$ cat src/rtl/stepper_pkg.sv
// stepper_pkg
//   Shared definitions for the stepper phase driver: FSM state encoding,
//   JA bit positions, and the coil phase table with its length and index width.
//   Build option: define HALF_STEP_EN to select the 8-entry half-step table;
//   when it is left undefined, the 4-entry full-step table is used.
package stepper_pkg;

    typedef enum logic [1:0] {
        ST_IDLE = 2'd0,
        ST_RUN  = 2'd1,
        ST_FIN  = 2'd2
    } state_t;

    localparam int JA_EN  = 4;
    localparam int JA_DIR = 5;

`ifdef HALF_STEP_EN
    localparam int PHASE_LEN = 8;
    localparam int PH_W      = 3;
`else
    localparam int PHASE_LEN = 4;
    localparam int PH_W      = 2;
`endif

    typedef logic [PH_W-1:0] phase_t;

`ifdef HALF_STEP_EN
    function automatic logic [3:0] phase_pattern(input phase_t idx);
        logic [3:0] pat;
        case (idx)
            3'd0:    pat = 4'b0001;
            3'd1:    pat = 4'b0011;
            3'd2:    pat = 4'b0010;
            3'd3:    pat = 4'b0110;
            3'd4:    pat = 4'b0100;
            3'd5:    pat = 4'b1100;
            3'd6:    pat = 4'b1000;
            3'd7:    pat = 4'b1001;
            default: pat = 4'b0000;
        endcase
        return pat;
    endfunction
`else
    function automatic logic [3:0] phase_pattern(input phase_t idx);
        logic [3:0] pat;
        case (idx)
            2'd0:    pat = 4'b0011;
            2'd1:    pat = 4'b0110;
            2'd2:    pat = 4'b1100;
            2'd3:    pat = 4'b1001;
            default: pat = 4'b0000;
        endcase
        return pat;
    endfunction
`endif

    // Energised JA word: direction, driver enable, and the coil pattern.
    function automatic logic [5:0] ja_word(input logic dir, input phase_t idx);
        logic [5:0] w;
        w         = '0;
        w[3:0]    = phase_pattern(idx);
        w[JA_EN]  = 1'b1;
        w[JA_DIR] = dir;
        return w;
    endfunction

endpackage

$ cat src/rtl/stepper_phase_driver_debouncer.sv
// input_debouncer
//   Brings an asynchronous input into the clock domain through a 2-FF
//   synchroniser. The debounced output only follows the synchronised value
//   after that value has differed from the output for DEBOUNCE_CYC
//   consecutive cycles.
// Ports
//   clock  in   system clock
//   reset  in   asynchronous active-low reset
//   din    in   raw asynchronous input
//   dout   out  debounced, synchronous output (0 after reset)
module input_debouncer #(
    parameter int DEBOUNCE_CYC = 16
) (
    input  logic clock,
    input  logic reset,
    input  logic din,
    output logic dout
);

    localparam int CW = (DEBOUNCE_CYC > 1) ? $clog2(DEBOUNCE_CYC) : 1;
    localparam logic [CW-1:0] RELOAD = CW'(DEBOUNCE_CYC - 1);

    logic          sync1_q, sync1_d;
    logic          sync2_q, sync2_d;
    logic          deb_q, deb_d;
    logic [CW-1:0] cnt_q, cnt_d;

    always_comb begin
        sync1_d = din;
        sync2_d = sync1_q;
        deb_d   = deb_q;
        cnt_d   = cnt_q;
        if (sync2_q == deb_q) begin
            cnt_d = RELOAD;
        end else if (cnt_q == '0) begin
            // Terminal count: the input has been stable long enough.
            deb_d = sync2_q;
            cnt_d = RELOAD;
        end else begin
            cnt_d = cnt_q - CW'(1);
        end
    end

    always_ff @(posedge clock or negedge reset) begin
        if (!reset) begin
            sync1_q <= 1'b0;
            sync2_q <= 1'b0;
            deb_q   <= 1'b0;
            cnt_q   <= RELOAD;
        end else begin
            sync1_q <= sync1_d;
            sync2_q <= sync2_d;
            deb_q   <= deb_d;
            cnt_q   <= cnt_d;
        end
    end

    assign dout = deb_q;

endmodule

$ cat src/rtl/stepper_phase_driver.sv
// stepper_phase_driver
//   Peripheral side of the JA stepper port. A command (direction, step count,
//   step period) is taken over a valid/ready handshake. The coil phases are
//   then sequenced on JA at the commanded rate while absolute position is
//   tracked. Moves toward home stop on the debounced limit switch.
//   Build option: HALF_STEP_EN selects the 8-entry half-step phase table.
// Ports
//   clock, reset       system clock, asynchronous active-low reset
//   cmd_valid/ready    command handshake (ready only in IDLE)
//   cmd_dir            1 = forward (+1), 0 = toward home (-1)
//   cmd_steps          steps to take
//   cmd_period         clock cycles per step (< 2 selects DEFAULT_PERIOD)
//   abort              stop the current move
//   limit_switch       raw asynchronous home limit switch
//   JA                 [3:0] coil phases, [4] driver enable, [5] direction
//   busy, done         move in progress / one-cycle end-of-command pulse
//   hit_limit          sticky limit flag, cleared on the next accept
//   steps_done         steps taken in the current or last move
//   position           signed absolute position, 0 = home
//
//   state | meaning
//   IDLE  | waiting for a command, coils off
//   RUN   | stepping at the latched period
//   FIN   | one-cycle done pulse, coils off, then back to IDLE
module stepper_phase_driver
    import stepper_pkg::*;
#(
    parameter int STEP_W         = 16,
    parameter int PER_W          = 20,
    parameter int DEFAULT_PERIOD = 50000,
    parameter int DEBOUNCE_CYC   = 16
) (
    input  logic              clock,
    input  logic              reset,
    input  logic              cmd_valid,
    output logic              cmd_ready,
    input  logic              cmd_dir,
    input  logic [STEP_W-1:0] cmd_steps,
    input  logic [PER_W-1:0]  cmd_period,
    input  logic              abort,
    input  logic              limit_switch,
    output logic [5:0]        JA,
    output logic              busy,
    output logic              done,
    output logic              hit_limit,
    output logic [STEP_W-1:0] steps_done,
    output logic [STEP_W-1:0] position
);

    localparam logic [PER_W-1:0] DEF_P = PER_W'(DEFAULT_PERIOD);

    state_t            state_q, state_d;
    logic              dir_q, dir_d;
    logic [STEP_W-1:0] steps_q, steps_d;
    logic [PER_W-1:0]  period_q, period_d;
    logic [PER_W-1:0]  cnt_q, cnt_d;
    phase_t            phase_q, phase_d;
    logic [5:0]        ja_q, ja_d;
    logic              busy_q, busy_d;
    logic              done_q, done_d;
    logic              hit_q, hit_d;
    logic              ready_q, ready_d;
    logic [STEP_W-1:0] sd_q, sd_d;
    logic [STEP_W-1:0] pos_q, pos_d;
    logic              lim_deb;

    input_debouncer #(
        .DEBOUNCE_CYC(DEBOUNCE_CYC)
    ) u_limit_deb (
        .clock(clock),
        .reset(reset),
        .din  (limit_switch),
        .dout (lim_deb)
    );

    always_comb begin
        state_d  = state_q;
        dir_d    = dir_q;
        steps_d  = steps_q;
        period_d = period_q;
        cnt_d    = cnt_q;
        phase_d  = phase_q;
        ja_d     = ja_q;
        busy_d   = busy_q;
        done_d   = 1'b0;
        hit_d    = hit_q;
        sd_d     = sd_q;
        pos_d    = pos_q;

        case (state_q)
            ST_IDLE: begin
                if (cmd_valid && ready_q) begin
                    dir_d    = cmd_dir;
                    steps_d  = cmd_steps;
                    period_d = (cmd_period < PER_W'(2)) ? DEF_P : cmd_period;
                    cnt_d    = period_d - PER_W'(1);
                    sd_d     = '0;
                    hit_d    = 1'b0;
                    if (!cmd_dir && lim_deb) begin
                        // Already at home: no motion, report the limit.
                        hit_d   = 1'b1;
                        pos_d   = '0;
                        state_d = ST_FIN;
                    end else if (cmd_steps == '0) begin
                        state_d = ST_FIN;
                    end else begin
                        busy_d  = 1'b1;
                        ja_d    = ja_word(cmd_dir, phase_q);
                        state_d = ST_RUN;
                    end
                end
            end

            ST_RUN: begin
                // Limit beats abort beats the step tick.
                if (lim_deb && !dir_q) begin
                    pos_d   = '0;
                    hit_d   = 1'b1;
                    state_d = ST_FIN;
                end else if (abort) begin
                    state_d = ST_FIN;
                end else if (cnt_q == '0) begin
                    cnt_d   = period_q - PER_W'(1);
                    phase_d = dir_q ? phase_q + phase_t'(1) : phase_q - phase_t'(1);
                    sd_d    = sd_q + STEP_W'(1);
                    pos_d   = dir_q ? pos_q + STEP_W'(1) : pos_q - STEP_W'(1);
                    ja_d    = ja_word(dir_q, phase_d);
                    if (sd_d == steps_q) begin
                        state_d = ST_FIN;
                    end
                end else begin
                    cnt_d = cnt_q - PER_W'(1);
                end
            end

            ST_FIN: begin
                // The last step pattern stays visible for one cycle and drops here.
                done_d  = 1'b1;
                busy_d  = 1'b0;
                ja_d    = '0;
                state_d = ST_IDLE;
            end

            default: begin
                busy_d  = 1'b0;
                ja_d    = '0;
                state_d = ST_IDLE;
            end
        endcase

        ready_d = (state_d == ST_IDLE);
    end

    always_ff @(posedge clock or negedge reset) begin
        if (!reset) begin
            state_q  <= ST_IDLE;
            dir_q    <= 1'b0;
            steps_q  <= '0;
            period_q <= '0;
            cnt_q    <= '0;
            phase_q  <= '0;
            ja_q     <= '0;
            busy_q   <= 1'b0;
            done_q   <= 1'b0;
            hit_q    <= 1'b0;
            ready_q  <= 1'b1;
            sd_q     <= '0;
            pos_q    <= '0;
        end else begin
            state_q  <= state_d;
            dir_q    <= dir_d;
            steps_q  <= steps_d;
            period_q <= period_d;
            cnt_q    <= cnt_d;
            phase_q  <= phase_d;
            ja_q     <= ja_d;
            busy_q   <= busy_d;
            done_q   <= done_d;
            hit_q    <= hit_d;
            ready_q  <= ready_d;
            sd_q     <= sd_d;
            pos_q    <= pos_d;
        end
    end

    assign cmd_ready  = ready_q;
    assign JA         = ja_q;
    assign busy       = busy_q;
    assign done       = done_q;
    assign hit_limit  = hit_q;
    assign steps_done = sd_q;
    assign position   = pos_q;

endmodule

$ cat config.mk
export PLATFORM = ihp-sg13g2
export DESIGN_NAME = stepper_phase_driver
export DESIGN_NICKNAME = d
export VERILOG_FILES = /design/src/rtl/stepper_pkg.sv /design/src/rtl/stepper_phase_driver_debouncer.sv /design/src/rtl/stepper_phase_driver.sv
export SDC_FILE = /design/constraint.sdc
export NUM_CORES = 1
export LEC_CHECK = 0
export BUFFER_PORTS_ARGS = -buffer_cell sg13g2_buf_2
export CELL_PAD_IN_SITES_DETAIL_PLACEMENT = 0
export CELL_PAD_IN_SITES_GLOBAL_PLACEMENT = 1
export CORE_ASPECT_RATIO = 1.2
export CORE_MARGIN = 35
export CORE_UTILIZATION = 50
export DETAILED_ROUTE_END_ITERATION = 8
export PLACE_DENSITY = 0.9
export SLEW_MARGIN = 20
export SYNTH_ARGS = -nofsm -noshare
export SYNTH_HDL_FRONTEND = slang
export SYNTH_SLANG_ARGS = --single-unit
$ cat constraint.sdc
create_clock -name clock -period 5.6 [get_ports clock]
set_clock_uncertainty 0.15 [all_clocks]
set_input_delay 1.12 -clock clock [delete_from_list [all_inputs] [get_ports clock]]
set_output_delay 1.12 -clock clock [all_outputs]
set_load 0.01 [all_outputs]
After elaboration in Yosys (flattened, before gate mapping)
Index checks and enable logic that the tools add are counted.
Operators by class
  add/sub/neg operators: 9
  order comparisons: 1
  eq/ne operators: 20
  muxes and demuxes: 47
  bitwise logic cells: 4
  reductions and logical operators: 22
Operators with widths (count)
  $mux W16: 10
  $mux W20: 5
  $pmux W16 S2: 2
  $sub A20 B1 Y20 const B: 3
  $pmux W20 S2: 1
  $mux W6: 6
  $add A16 B1 Y16 const B: 2
  $pmux W4 S4: 2
  $logic_not A20 Y1: 1
  $lt A20 B2 Y1 const B: 1
  $eq A16 B16 Y1: 1
  $logic_not A16 Y1: 1
  $mux W2: 8
  $ne A2 B2 Y1 const B: 8
  $sub A16 B1 Y16 const B: 1
  $pmux W6 S2: 1
  $reduce_and A4 Y1: 3
  $eq A2 B2 Y1 const B: 5
  $reduce_and A5 Y1: 2
  $logic_not A2 Y1: 4
  $mux W4: 2
  $mux W1: 7
  $eq A2 B1 Y1 const B: 3
  $ne A3 B3 Y1 const B: 2
  other kinds (14): 22
Word-level totals
  flip-flop bits (word level): 110
  bits of input ports: 42
  word-level logic and storage cells: 120

Depth between registers and ports, before layout
Gate-level depths: netlist of the first run.
  depth in word-level cells: 8
  mapped depth: 12
  mapped depth without buffers: 8

Cells and area by module
From an unflattened synthesis of the first run, not the netlist that was laid out.
Unflattened totals
  cell total of the unflattened synthesis: 753
  area total of the unflattened synthesis: 11963.8 sq um
By module, submodules not included
  stepper_phase_driver: times used 1, cells an instance 734, area an instance 11488.4 sq um
  input_debouncer: times used 1, cells an instance 19, area an instance 475.4 sq um

Worst setup path after synthesis of the first run
No wires, ideal clock.
  path kind: input-to-reg
  from: input cmd_period[13]
  to: register cnt_q[12]
  library setup time: 126 ps
  arrival time: 2360 ps
  slack: 2964 ps
  stages on the path: 9
  path buffers: 1
  cell sequence: nor4_1 nand2_2 o21ai_1 a22oi_1 nand3b_1 buf_4 nor4_2 a221oi_1 nand3b_1
Between the ends
  cells in the longest elaborated chain, start to end: 5
Ends and longest elaborated chain
  start, declared: line stepper_phase_driver.sv:39  | input logic [PER_W-1:0] cmd_period,
  $lt A20 B2 Y1: line stepper_phase_driver.sv:95  | period_d = (cmd_period < PER_W'(2)) ? DEF_P : cmd_period;
  $mux W20: line stepper_phase_driver.sv:95
  $sub A20 B1 Y20: line stepper_phase_driver.sv:96  | cnt_d = period_d - PER_W'(1);
  $mux W20: line stepper_phase_driver.sv:92  | if (cmd_valid && ready_q) begin
  $pmux W20 S2: line stepper_phase_driver.sv:90  | case (state_q)
  end signal, assigned: line stepper_phase_driver.sv:174  | cnt_q <= cnt_d;
  end, declared: line stepper_phase_driver.sv:56  | logic [PER_W-1:0] cnt_q, cnt_d;
Every way passes these cells. The select of a mux whose other input is x is not followed.
A chain may end at the register's enable or synchronous reset.

Worst setup path in the final report of the first run
  from: input cmd_period[13]
  to: register cnt_q[13]
Between the ends
  cells in the longest elaborated chain, start to end: 5
Ends and longest elaborated chain (line)
  $lt A20 B2 Y1: stepper_phase_driver.sv:95
  $mux W20 (*): stepper_phase_driver.sv:95
  $sub A20 B1 Y20 (*): stepper_phase_driver.sv:96
  $mux W20 (*): stepper_phase_driver.sv:92
  $pmux W20 S2 (*): stepper_phase_driver.sv:90
Every way passes the cells marked *; elsewhere a longest branch is shown, timed or not. The select of a mux whose other input is x is not followed.

==> results of run 1 <==
## final cells by class
class                      count  area share (%)
inverter                      30            1.20
timing repair buffer         144            8.82
multi-input combinational    574            44.6
sequential                   110            39.8
clock inverter                 2          0.0803
clock buffer                  17            5.53
## path summary, 6_finish.rpt
path                                          startpoint  slack [ps]  cells past startpoint                             to
min                        u_limit_deb.sync1_q$_DFF_PN0_          50                      0  u_limit_deb.sync2_q$_DFF_PN0_
max                                       cmd_period[13]        2640                      9          cnt_q[13]$_DFFE_PN0P_
max reg2reg                         cnt_q[8]$_DFFE_PN0P_        2960                      9        position[3]$_DFFE_PN0P_
min reg2reg                u_limit_deb.sync1_q$_DFF_PN0_          50                      0  u_limit_deb.sync2_q$_DFF_PN0_
min in group asynchronous                          reset         880                      1          cnt_q[16]$_DFFE_PN0P_
max in group asynchronous                          reset        3110                      7         steps_q[3]$_DFFE_PN0P_
## worst max-delay path: stages
cell and delay [ps]:
buf_2 70, nor4_1 290, nand2_2 140, o21ai_1 180, a22oi_1 190, nand3b_1 390
nor4_2 320, a221oi_1 150, nand3b_1 130
## flip-flops by register name, summed over array words and instances, names as in the netlist, 2 cells and up
signal             cells
cnt_q                 20
position              16
state_q                2
period_q              20
u_limit_deb.cnt_q      4
steps_done            16
phase_q                2
steps_q               16
JA                     6
## per-layer routing
| layer | track usage (%) | share of wire [%] |
|---|---|---|
| Metal3 | 10.2 | 42 |
| Metal5 | 0 | 0 |
| Metal2 | 18.0 | 54 |
| Metal4 | 0.0338 | 4.1 |
## logic make-up (layout without fill, tap and decap cells)
family,Yosys count,after routing,share of synthesized area (%)
and+or+nand+nor,328,328,25.2
AOI/OAI and AO/OA,164,164,13.7
DFF,110,110,44.6
buffers and inverters,87,193,5.45
xor gates and xnor gates,41,41,4.92
muxes,41,41,6.15
## per-stage QoR
step	cells	total power, µW
2_1_floorplan	771	2140
3_3_place_gp	858	2360
3_5_place_dp	858	2390
4_1_cts	877	3050
5_1_grt	877	3190
6_report	877	3050
## cells in the mapped netlist
master / count
o21ai_1: 88
dfrbpq_1: 110
nand4_1: 33
buf_4: 5
a21o_1: 24
mux2_1: 41
nor3_2: 5
nor2b_1: 11
nor4_2: 5
nand2b_1: 15
xnor2_1: 26
a21oi_1: 31
or2_1: 10
nand3b_1: 5
nand2_1: 59
nor4_1: 22
nand3_1: 29
nand2_2: 1
nor3_1: 20
and2_1: 24
and4_1: 7
a221oi_1: 11
nor2_1: 69
buf_8: 2
xor2_1: 15
and3_1: 7
or4_1: 2
inv_1: 30
or3_1: 4
buf_1: 43
buf_2: 7
a22oi_1: 10
## placed cells by master (no fill, tap or decap), types with 4 or more instances in the layout
cell type and n:
a21o_1 24, a21oi_1 31, a221oi_1 11, a22oi_1 10, and2_1 24, and3_1 7
and4_1 7, buf_1 61, buf_16 16, buf_2 83, dfrbpq_1 110, inv_1 32
mux2_1 41, nand2_1 59, nand2b_1 15, nand3_1 29, nand3b_1 5, nand4_1 33
nor2_1 69, nor2b_1 11, nor3_1 20, nor3_2 5, nor4_1 22, nor4_2 5
o21ai_1 88, or2_1 10, or3_1 4, xnor2_1 26, xor2_1 15
## power groups by stage
stage               sequential, µW  clock (µW)  combinational (µW)
floorplan                     1510           0                 632
global placement              1560           0                 799
detailed placement            1570           0                 825
CTS                           1560         660                 829
global route                  1580         687                 923
finish                        1560         650                 835
==> flow_metrics.env, run 1 <==
export IMPL_status="finished with violations"
export IMPL_violations="fanout limit"
export IMPL_drv_slew=0
export IMPL_slew_limit_headroom_pct=84.1
export IMPL_rows=44
export IMPL_hold_slack_ps=45.9
export IMPL_max_freq_ghz=0.338
export IMPL_drc=0
export IMPL_grt_pass1_wl_mm=40.9
export IMPL_synthDistinctLibCells=32
export IMPL_cts_tree="done"
export IMPL_clockRootBuffer="buf_8"
export IMPL_yosys_area_top_type="dfrbpq_1"
export IMPL_cp_end_kind="flop"
export IMPL_drtAntennaViolNets=0
export IMPL_place_gp_congestion=0.525
export IMPL_n_fill_cell=1281
export IMPL_synth_top_area_share_pct=44.6
export IMPL_drive_gt1_share_pct=12.7
export IMPL_arrival_ps=2980
export IMPL_antennaDiodeCount=0
export IMPL_clkLatencyLatePin_ps=300
export IMPL_place_area_mm2=0.0128
export IMPL_yosysSeqAreaShare_pct=44.6
export IMPL_synth_cells=771
export IMPL_swShare_pct=27.5
export IMPL_antenna_found_initial=0
export IMPL_ios=84
export IMPL_cp_required_ps=5620
export IMPL_layout_nets=919
export IMPL_min_period_ps=2960
export IMPL_metal4_length_mm=1.11
export IMPL_portBuffers=83
export IMPL_final_area_mm2=0.0136
export IMPL_grt_overflow=0
export IMPL_fin_crit_sh_pct=52.9
export IMPL_clkSinkCount=110
export IMPL_hold_viol=0
export IMPL_dr_wl_metal3_mm=11.2
export IMPL_final_core_util_pct=57.5
export IMPL_crit_type="in -> reg"
export IMPL_tap_cells=0
export IMPL_synthTopCellsByArea="dfrbpq_1, o21ai_1, mux2_1, nor2_1, nand2_1"
export IMPL_power_frac_comb_pct=27.4
export IMPL_power_leakage_uw=0.700
export IMPL_final_setup_tns_ps=0
export IMPL_wl_mm=26.8
export IMPL_drtPass1Iterations=5
export IMPL_setup_ws_ps=2640
export IMPL_cts_hold_buf=0
export IMPL_cts_made_buffers=17
export IMPL_initial_core_util_pct=51.3
export IMPL_setup_viol=0
export IMPL_wl_per_cell_um=30.6
export IMPL_die_area_mm2=0.0509
export IMPL_pre_cts_ws_ps=2350
export IMPL_die_h_um=240
export IMPL_metal2_length_mm=14.5
export IMPL_cts_resized=0
export IMPL_hold_class="reg -> reg"
export IMPL_crit_path_start_kind="primary input"
export IMPL_postCtsSetupRepairBufs=0
export IMPL_syn2layout_area_growth_pct=12.1
export IMPL_seq_area_mm2=0.00539
export IMPL_worstPathMaxFanout=8
export IMPL_drt_first_iter_violations=388
export IMPL_p_seq_share_pct=51.2
export IMPL_yosys_warnings=1
export IMPL_clockBufferDepth=2
export IMPL_syn_nets=813
export IMPL_synth_avg_cell_area_um2=15.7
export IMPL_p_int_uw=2210
export IMPL_syn_area_mm2=0.0121
export IMPL_multi_input_comb_area_mm2=0.00604
export IMPL_maxCapViolCount=0
export IMPL_clk_pin_slew_ps=30
export IMPL_hpwl_mm=21.6
export IMPL_synth_seq_cells=110
export IMPL_fp_dieW_um=212
export IMPL_vdd_drop_max_mv=2.08
export IMPL_vias_per_cell=6.88
export IMPL_drv_fanout=1
export IMPL_power_density_mw_per_mm2=225
export IMPL_rsz0062_at_grt="false"
export IMPL_worstMarginPinSlew_ps=399
export IMPL_grt_usage_pct=6.86
export IMPL_num_vias=6032
export IMPL_htreeDepth=4
export IMPL_grt_pass1_vias=5909
export IMPL_power_switching_uw=837
export IMPL_grt_max_degree=17
export IMPL_power_clock_fraction_pct=21.4
export IMPL_core_area_mm2=0.0236
No activity file was read; power rests on OpenSTA's default activity.
==> inputs of run 2 (changes only) <==
- CORE_UTILIZATION: 50 -> 47
- PLACE_DENSITY: 0.9 -> 0.85
- clock period: 5.6 -> 2.9 ns (I/O delays scaled with it)
==> run 2 against run 1 <==
  * The flow still finishes with violations (fanout limit)
  * Global-route usage down 0.30 points
  * Critical path depth up 1
  * Count of clock-buffer cells in the layout unchanged
  * Via count up 1.6%
  * Core utilization down 2.8 points
  * Final cell count up 0.57%
  * First-iteration DRC count up 18%
  * Sequential power up 92%
==> flow_metrics.env, run 2 (synthesized netlist as in run 1, its figures left out) <==
export IMPL_status="finished with violations"
export IMPL_violations="fanout limit"
export IMPL_top_layer="Metal5"
export IMPL_syn2layout_area_growth_pct=12.4
export IMPL_layout_nets=924
export IMPL_antenna_found_initial=0
export IMPL_power_leakage_uw=0.781
export IMPL_r2r_end="cnt_q[5]$_DFFE_PN0P_"
export IMPL_setup_viol=0
export IMPL_hpwl_mm=21.5
export IMPL_power_density_mw_per_mm2=431
export IMPL_crit_path_end="cnt_q[5]$_DFFE_PN0P_"
export IMPL_clockRootBuffer="buf_8"
export IMPL_cp_common_cell="buf_1"
export IMPL_cts_resized=0
export IMPL_htreeDepth=4
export IMPL_clkLatencyLatePin_ps=300
export IMPL_drv_fanout=1
export IMPL_r2r_slack_ps=320
export IMPL_final_setup_tns_ps=0
export IMPL_final_area_mm2=0.0136
export IMPL_fin_crit_sh_pct=88.8
export IMPL_place_gp_congestion=0.512
export IMPL_wl_mm=26.8
export IMPL_portBuffers=83
export IMPL_cpPeakStageDelay_ps=420
export IMPL_finalPower_uw=5860
export IMPL_worstHoldPathCells=0
export IMPL_cts_made_buffers=17
export IMPL_grt_pass1_vias=5861
export IMPL_grt_usage_pct=6.55
export IMPL_hold_slack_ps=43.5
export IMPL_antennaDiodeCount=0
export IMPL_largestRegisters="cnt_q x20, period_q x20"
export IMPL_drc=0
export IMPL_grt_max_degree=17
export IMPL_crit_start="cnt_q[2]$_DFFE_PN0P_"
export IMPL_dr_wl_metal3_mm=11.1
export IMPL_hold_path_startpoint="u_limit_deb.sync1_q$_DFF_PN0_"
export IMPL_worstMarginPinSlew_ps=417
export IMPL_drive_gt1_share_pct=12.7
export IMPL_rsz0062_at_grt="false"
export IMPL_postCtsSetupRepairBufs=0
export IMPL_grt_overflow=0
export IMPL_hold_class="reg -> reg"
export IMPL_grt_pass1_wl_mm=41.0
export IMPL_fp_dieW_um=216
export IMPL_vdd_drop_max_mv=3.47
export IMPL_core_area_mm2=0.0248
export IMPL_crit_path_top_delay_cell="nor2_1"
export IMPL_tap_cells=0
export IMPL_cts_tree="done"
export IMPL_min_period_ps=2580
export IMPL_clockBufferDepth=2
export IMPL_arrival_ps=2600
export IMPL_drt_first_iter_violations=458
export IMPL_rows=45
export IMPL_hold_viol=0
export IMPL_num_vias=6129
export IMPL_worstPathMaxFanout=7
export IMPL_crit_chain="nor4_1 > nand3_1 > nor2_1 > buf_1 > a221oi_1 > nand3b_1 > buf_1 > nand2b_1 > xor2_1 > a21oi_1"
export IMPL_metal2_length_mm=14.2
export IMPL_die_h_um=246
export IMPL_drtAntennaViolNets=0
export IMPL_worstReg2RegStart="cnt_q[2]$_DFFE_PN0P_"
export IMPL_vias_per_cell=6.95
export IMPL_cp_end_kind="flop"
export IMPL_ios=84
export IMPL_crit_path_start_kind="flop"
export IMPL_max_freq_ghz=0.388
export IMPL_cts_hold_buf=0
export IMPL_slew_limit_headroom_pct=83.4
export IMPL_clkSinkCount=110
export IMPL_mostFrequentLayoutCell="dfrbpq_1"
export IMPL_wl_per_cell_um=30.4
export IMPL_reg2regPathDepth=10
export IMPL_die_area_mm2=0.0532
export IMPL_most_common_layout_cells="dfrbpq_1, o21ai_1, buf_2"
export IMPL_metal4_length_mm=1.48
export IMPL_place_area_mm2=0.0128
export IMPL_crit_type="reg -> reg"
export IMPL_cp_required_ps=2920
export IMPL_drtPass1Iterations=4
export IMPL_clk_pin_slew_ps=30
export IMPL_drv_slew=0
export IMPL_initial_core_util_pct=48.7
export IMPL_maxCapViolCount=0
==> run 2: final cells by class <==
class,count,area [µm²]
clock buffer,17,749
clock inverter,2,10.9
fill,1358,11200
inverter,30,163
multi-input combinational,574,6040
sequential,110,5390
timing repair buffer,149,1230
==> run 2: how the worst min path moves through the flow <==
stage	endpoint	slack [ps]
after detailed placement	u_limit_deb.sync2_q$_DFF_PN0_	40
after CTS	u_limit_deb.sync2_q$_DFF_PN0_	50
after floorplan	u_limit_deb.sync2_q$_DFF_PN0_	30
final	u_limit_deb.sync2_q$_DFF_PN0_	40
after global placement	u_limit_deb.sync2_q$_DFF_PN0_	40
after global routing	u_limit_deb.sync2_q$_DFF_PN0_	50
==> run 2: report_power, final <==
| part | internal, µW | switching [µW] |
|---|---|---|
| clock network | 828 | 426 |
| logic | 724 | 889 |
| registers | 2720 | 275 |
==> run 2: per-stage QoR <==
step	worst slack, ps	utilization, %	instances
finish	323	54.8	882
global route	137	54.8	882
CTS	385	54.8	882
detailed placement	388	51.7	863
global placement	416	51.7	863
floorplan	804	-	771
==> run 2: metal layers <==
metal   global-route usage, %  vias up
Metal5                      0        -
Metal4                 0.0561        2
Metal3                   9.72      228
Metal2                   17.2     2873
Metal1                      -     3026
==> run 2: worst max-delay path, delay by kind of cell (launching register included) <==
kind            cells  cell delay (ps)
compound gates      2              290
xor+xnor            1              120
buf+inv             2              420
flops               1              210
simple gates        5             1260
==> inputs of run 3 (changes only) <==
- BUFFER_PORTS_ARGS: -buffer_cell sg13g2_buf_2 -> -buffer_cell sg13g2_buf_1
- CTS_CLUSTER_DIAMETER: unset -> 60
==> run 3 against run 2 <==
  * The run still ends with fanout limit unresolved
  * Combinational power hardly changed
  * Register-to-register slack better by 80 ps
  * Routed wire length rose by 1.6%
  * Sequential cell count stayed put
  * Core utilization shrank 0.62 points
  * Critical endpoint is now steps_done[8]$_DFFE_PN0P_
  * Hold slack better by 9.5 ps
  * Die area did not move
  * First-iteration DRC count did not move
  * Highest routed layer unchanged
==> flow_metrics.env, run 3 (synthesized netlist as in run 1, its figures left out) <==
export IMPL_initial_core_util_pct=48.7
export IMPL_cp_end_kind="flop"
export IMPL_fp_dieW_um=216
export IMPL_htreeDepth=4
export IMPL_cts_resized=0
export IMPL_num_vias=6088
export IMPL_syn2layout_area_growth_pct=11.1
export IMPL_top_usage_layer="Metal2"
export IMPL_power_clock_fraction_pct=21.4
export IMPL_final_setup_tns_ps=0
export IMPL_max_freq_ghz=0.401
export IMPL_grt_max_degree=17
export IMPL_drt_first_iter_violations=458
export IMPL_worstPathMaxFanout=8
export IMPL_crit_chain="nor4_1 > nand3_1 > nor2_1 > nor2b_1 > nor2_1 > buf_1 > buf_1 > o21ai_1 > o21ai_1"
export IMPL_crit_start="cnt_q[1]$_DFFE_PN0P_"
export IMPL_worstMarginPinSlew_ps=425
export IMPL_hold_class="reg -> reg"
export IMPL_finalPower_uw=5860
export IMPL_postCtsSetupRepairBufs=0
export IMPL_crit_path_start_kind="flop"
export IMPL_portBuffers=83
export IMPL_min_period_ps=2490
export IMPL_hpwl_mm=22.0
export IMPL_grt_usage_pct=6.73
export IMPL_setup_viol=0
export IMPL_cts_made_buffers=17
export IMPL_crit_path_top_delay_cell="nand3_1"
export IMPL_tap_cells=0
export IMPL_cp_required_ps=2940
export IMPL_power_switching_uw=1610
export IMPL_power_leakage_uw=0.778
export IMPL_core_area_mm2=0.0248
export IMPL_grt_pass1_vias=5898
export IMPL_fin_crit_sh_pct=85.9
export IMPL_antenna_found_initial=0
export IMPL_largestRegisters="cnt_q x20, period_q x20"
export IMPL_grt_pass1_wl_mm=41.6
export IMPL_p_int_uw=4250
export IMPL_metal2_usage_pct=18.0
export IMPL_layout_nets=923
export IMPL_wl_mm=27.3
export IMPL_hold_path_startpoint="u_limit_deb.sync1_q$_DFF_PN0_"
export IMPL_status="finished with violations"
export IMPL_crit_type="reg -> reg"
export IMPL_hold_viol=0
export IMPL_violations="fanout limit"
export IMPL_vdd_drop_max_mv=5.16
export IMPL_ios=84
export IMPL_power_frac_comb_pct=27.4
export IMPL_clkSinkCount=110
export IMPL_use_metal3_pct=9.63
export IMPL_drtPass1Iterations=5
export IMPL_drv_fanout=1
export IMPL_maxCapViolCount=0
export IMPL_arrival_ps=2530
export IMPL_grt_overflow=0
export IMPL_swShare_pct=27.5
export IMPL_drtAntennaViolNets=0
export IMPL_drive_gt1_share_pct=3.52
export IMPL_place_area_mm2=0.0127
export IMPL_clkLatencyLatePin_ps=310
export IMPL_path_delay_family="simple AND/OR/NAND/NOR gates"
export IMPL_wl_per_cell_um=30.9
export IMPL_clockRootBuffer="buf_8"
export IMPL_cts_hold_buf=0
export IMPL_rsz0062_at_grt="false"
export IMPL_grtUsagemetal4_pct=0.192
export IMPL_die_h_um=246
export IMPL_antennaDiodeCount=0
export IMPL_pre_cts_ws_ps=271
export IMPL_setup_ws_ps=408
export IMPL_cts_tree="done"
export IMPL_rows=45
export IMPL_power_density_mw_per_mm2=436
export IMPL_cpPeakStageDelay_ps=360
export IMPL_drv_slew=0
export IMPL_vias_per_cell=6.91
export IMPL_drc=0
export IMPL_mostFrequentLayoutCell="buf_1"
export IMPL_most_common_layout_cells="buf_1, dfrbpq_1, o21ai_1"
export IMPL_die_area_mm2=0.0532
export IMPL_n_fill_cell=1402
export IMPL_crit_buf_inv=2
export IMPL_clockBufferDepth=2
export IMPL_p_seq_share_pct=51.2
export IMPL_place_gp_congestion=0.513
export IMPL_final_area_mm2=0.0134
export IMPL_final_core_util_pct=54.1
export IMPL_worstReg2RegStart="cnt_q[1]$_DFFE_PN0P_"
export IMPL_clk_pin_slew_ps=30
export IMPL_slew_limit_headroom_pct=83.1
run 3: cell count changes in the layout (fill, tap and decap cells not counted):
cell / before / now
buf_2: 84 / 3
buf_1: 65 / 145
run 3: worst paths after layout:
| check | end | slack [ps] | depth (start not counted) |
|---|---|---|---|
| max | steps_done[8]$_DFFE_PN0P_ | 410 | 9 |
| min | u_limit_deb.sync2_q$_DFF_PN0_ | 50 | 0 |
| max reg2reg | steps_done[8]$_DFFE_PN0P_ | 410 | 9 |
| min reg2reg | u_limit_deb.sync2_q$_DFF_PN0_ | 50 | 0 |
| max in group asynchronous | steps_q[10]$_DFFE_PN0P_ | 1440 | 4 |
| min in group asynchronous | period_q[3]$_DFFE_PN0P_ | 440 | 1 |
run 3: cell type report:
| class | instances | area [µm²] | area share [%] |
|---|---|---|---|
| flip-flops and latches | 110 | 5390 | 40.1 |
| clock buffers | 17 | 749 | 5.58 |
| repair buffers | 148 | 1080 | 8.04 |
| multi-input cells | 574 | 6040 | 45.0 |
| clock inverters | 2 | 10.9 | 0.0810 |
| inverters | 30 | 163 | 1.22 |
run 3: power by group through the flow:
| stage | sequential, µW | combinational, µW | clock (µW) |
|---|---|---|---|
| 2_1_floorplan | 2910 | 1220 | 0 |
| 4_1_cts | 3000 | 1600 | 1280 |
| 3_5_place_dp | 3020 | 1580 | 0 |
| 3_3_place_gp | 3000 | 1530 | 0 |
| 5_1_grt | 3040 | 1780 | 1340 |
| 6_report | 3000 | 1610 | 1250 |
run 3: worst reg2reg max path, stage delays in order (launching register included):
cell and delay, ps:
dfrbpq_1 220, nor4_1 250, nand3_1 360, nor2_1 290, nor2b_1 360, nor2_1 240
buf_1 210, buf_1 140, o21ai_1 110, o21ai_1 50
run 3: routing by layer:
| metal | share of wire [%] | routed length, µm | vias to the layer above |
|---|---|---|---|
| Metal5 | 0.044 | 12 | - |
| Metal3 | 41 | 11100 | 235 |
| Metal1 | - | - | 3037 |
| Metal2 | 53 | 14500 | 2814 |
| Metal4 | 6.0 | 1630 | 2 |
run 3: stage by stage:
stage	instances	hold slack (ps)
floorplan	771	33.6
global placement	862	50.2
detailed placement	862	48.0
CTS	881	58.2
global route	881	62.4
finish	881	53.0
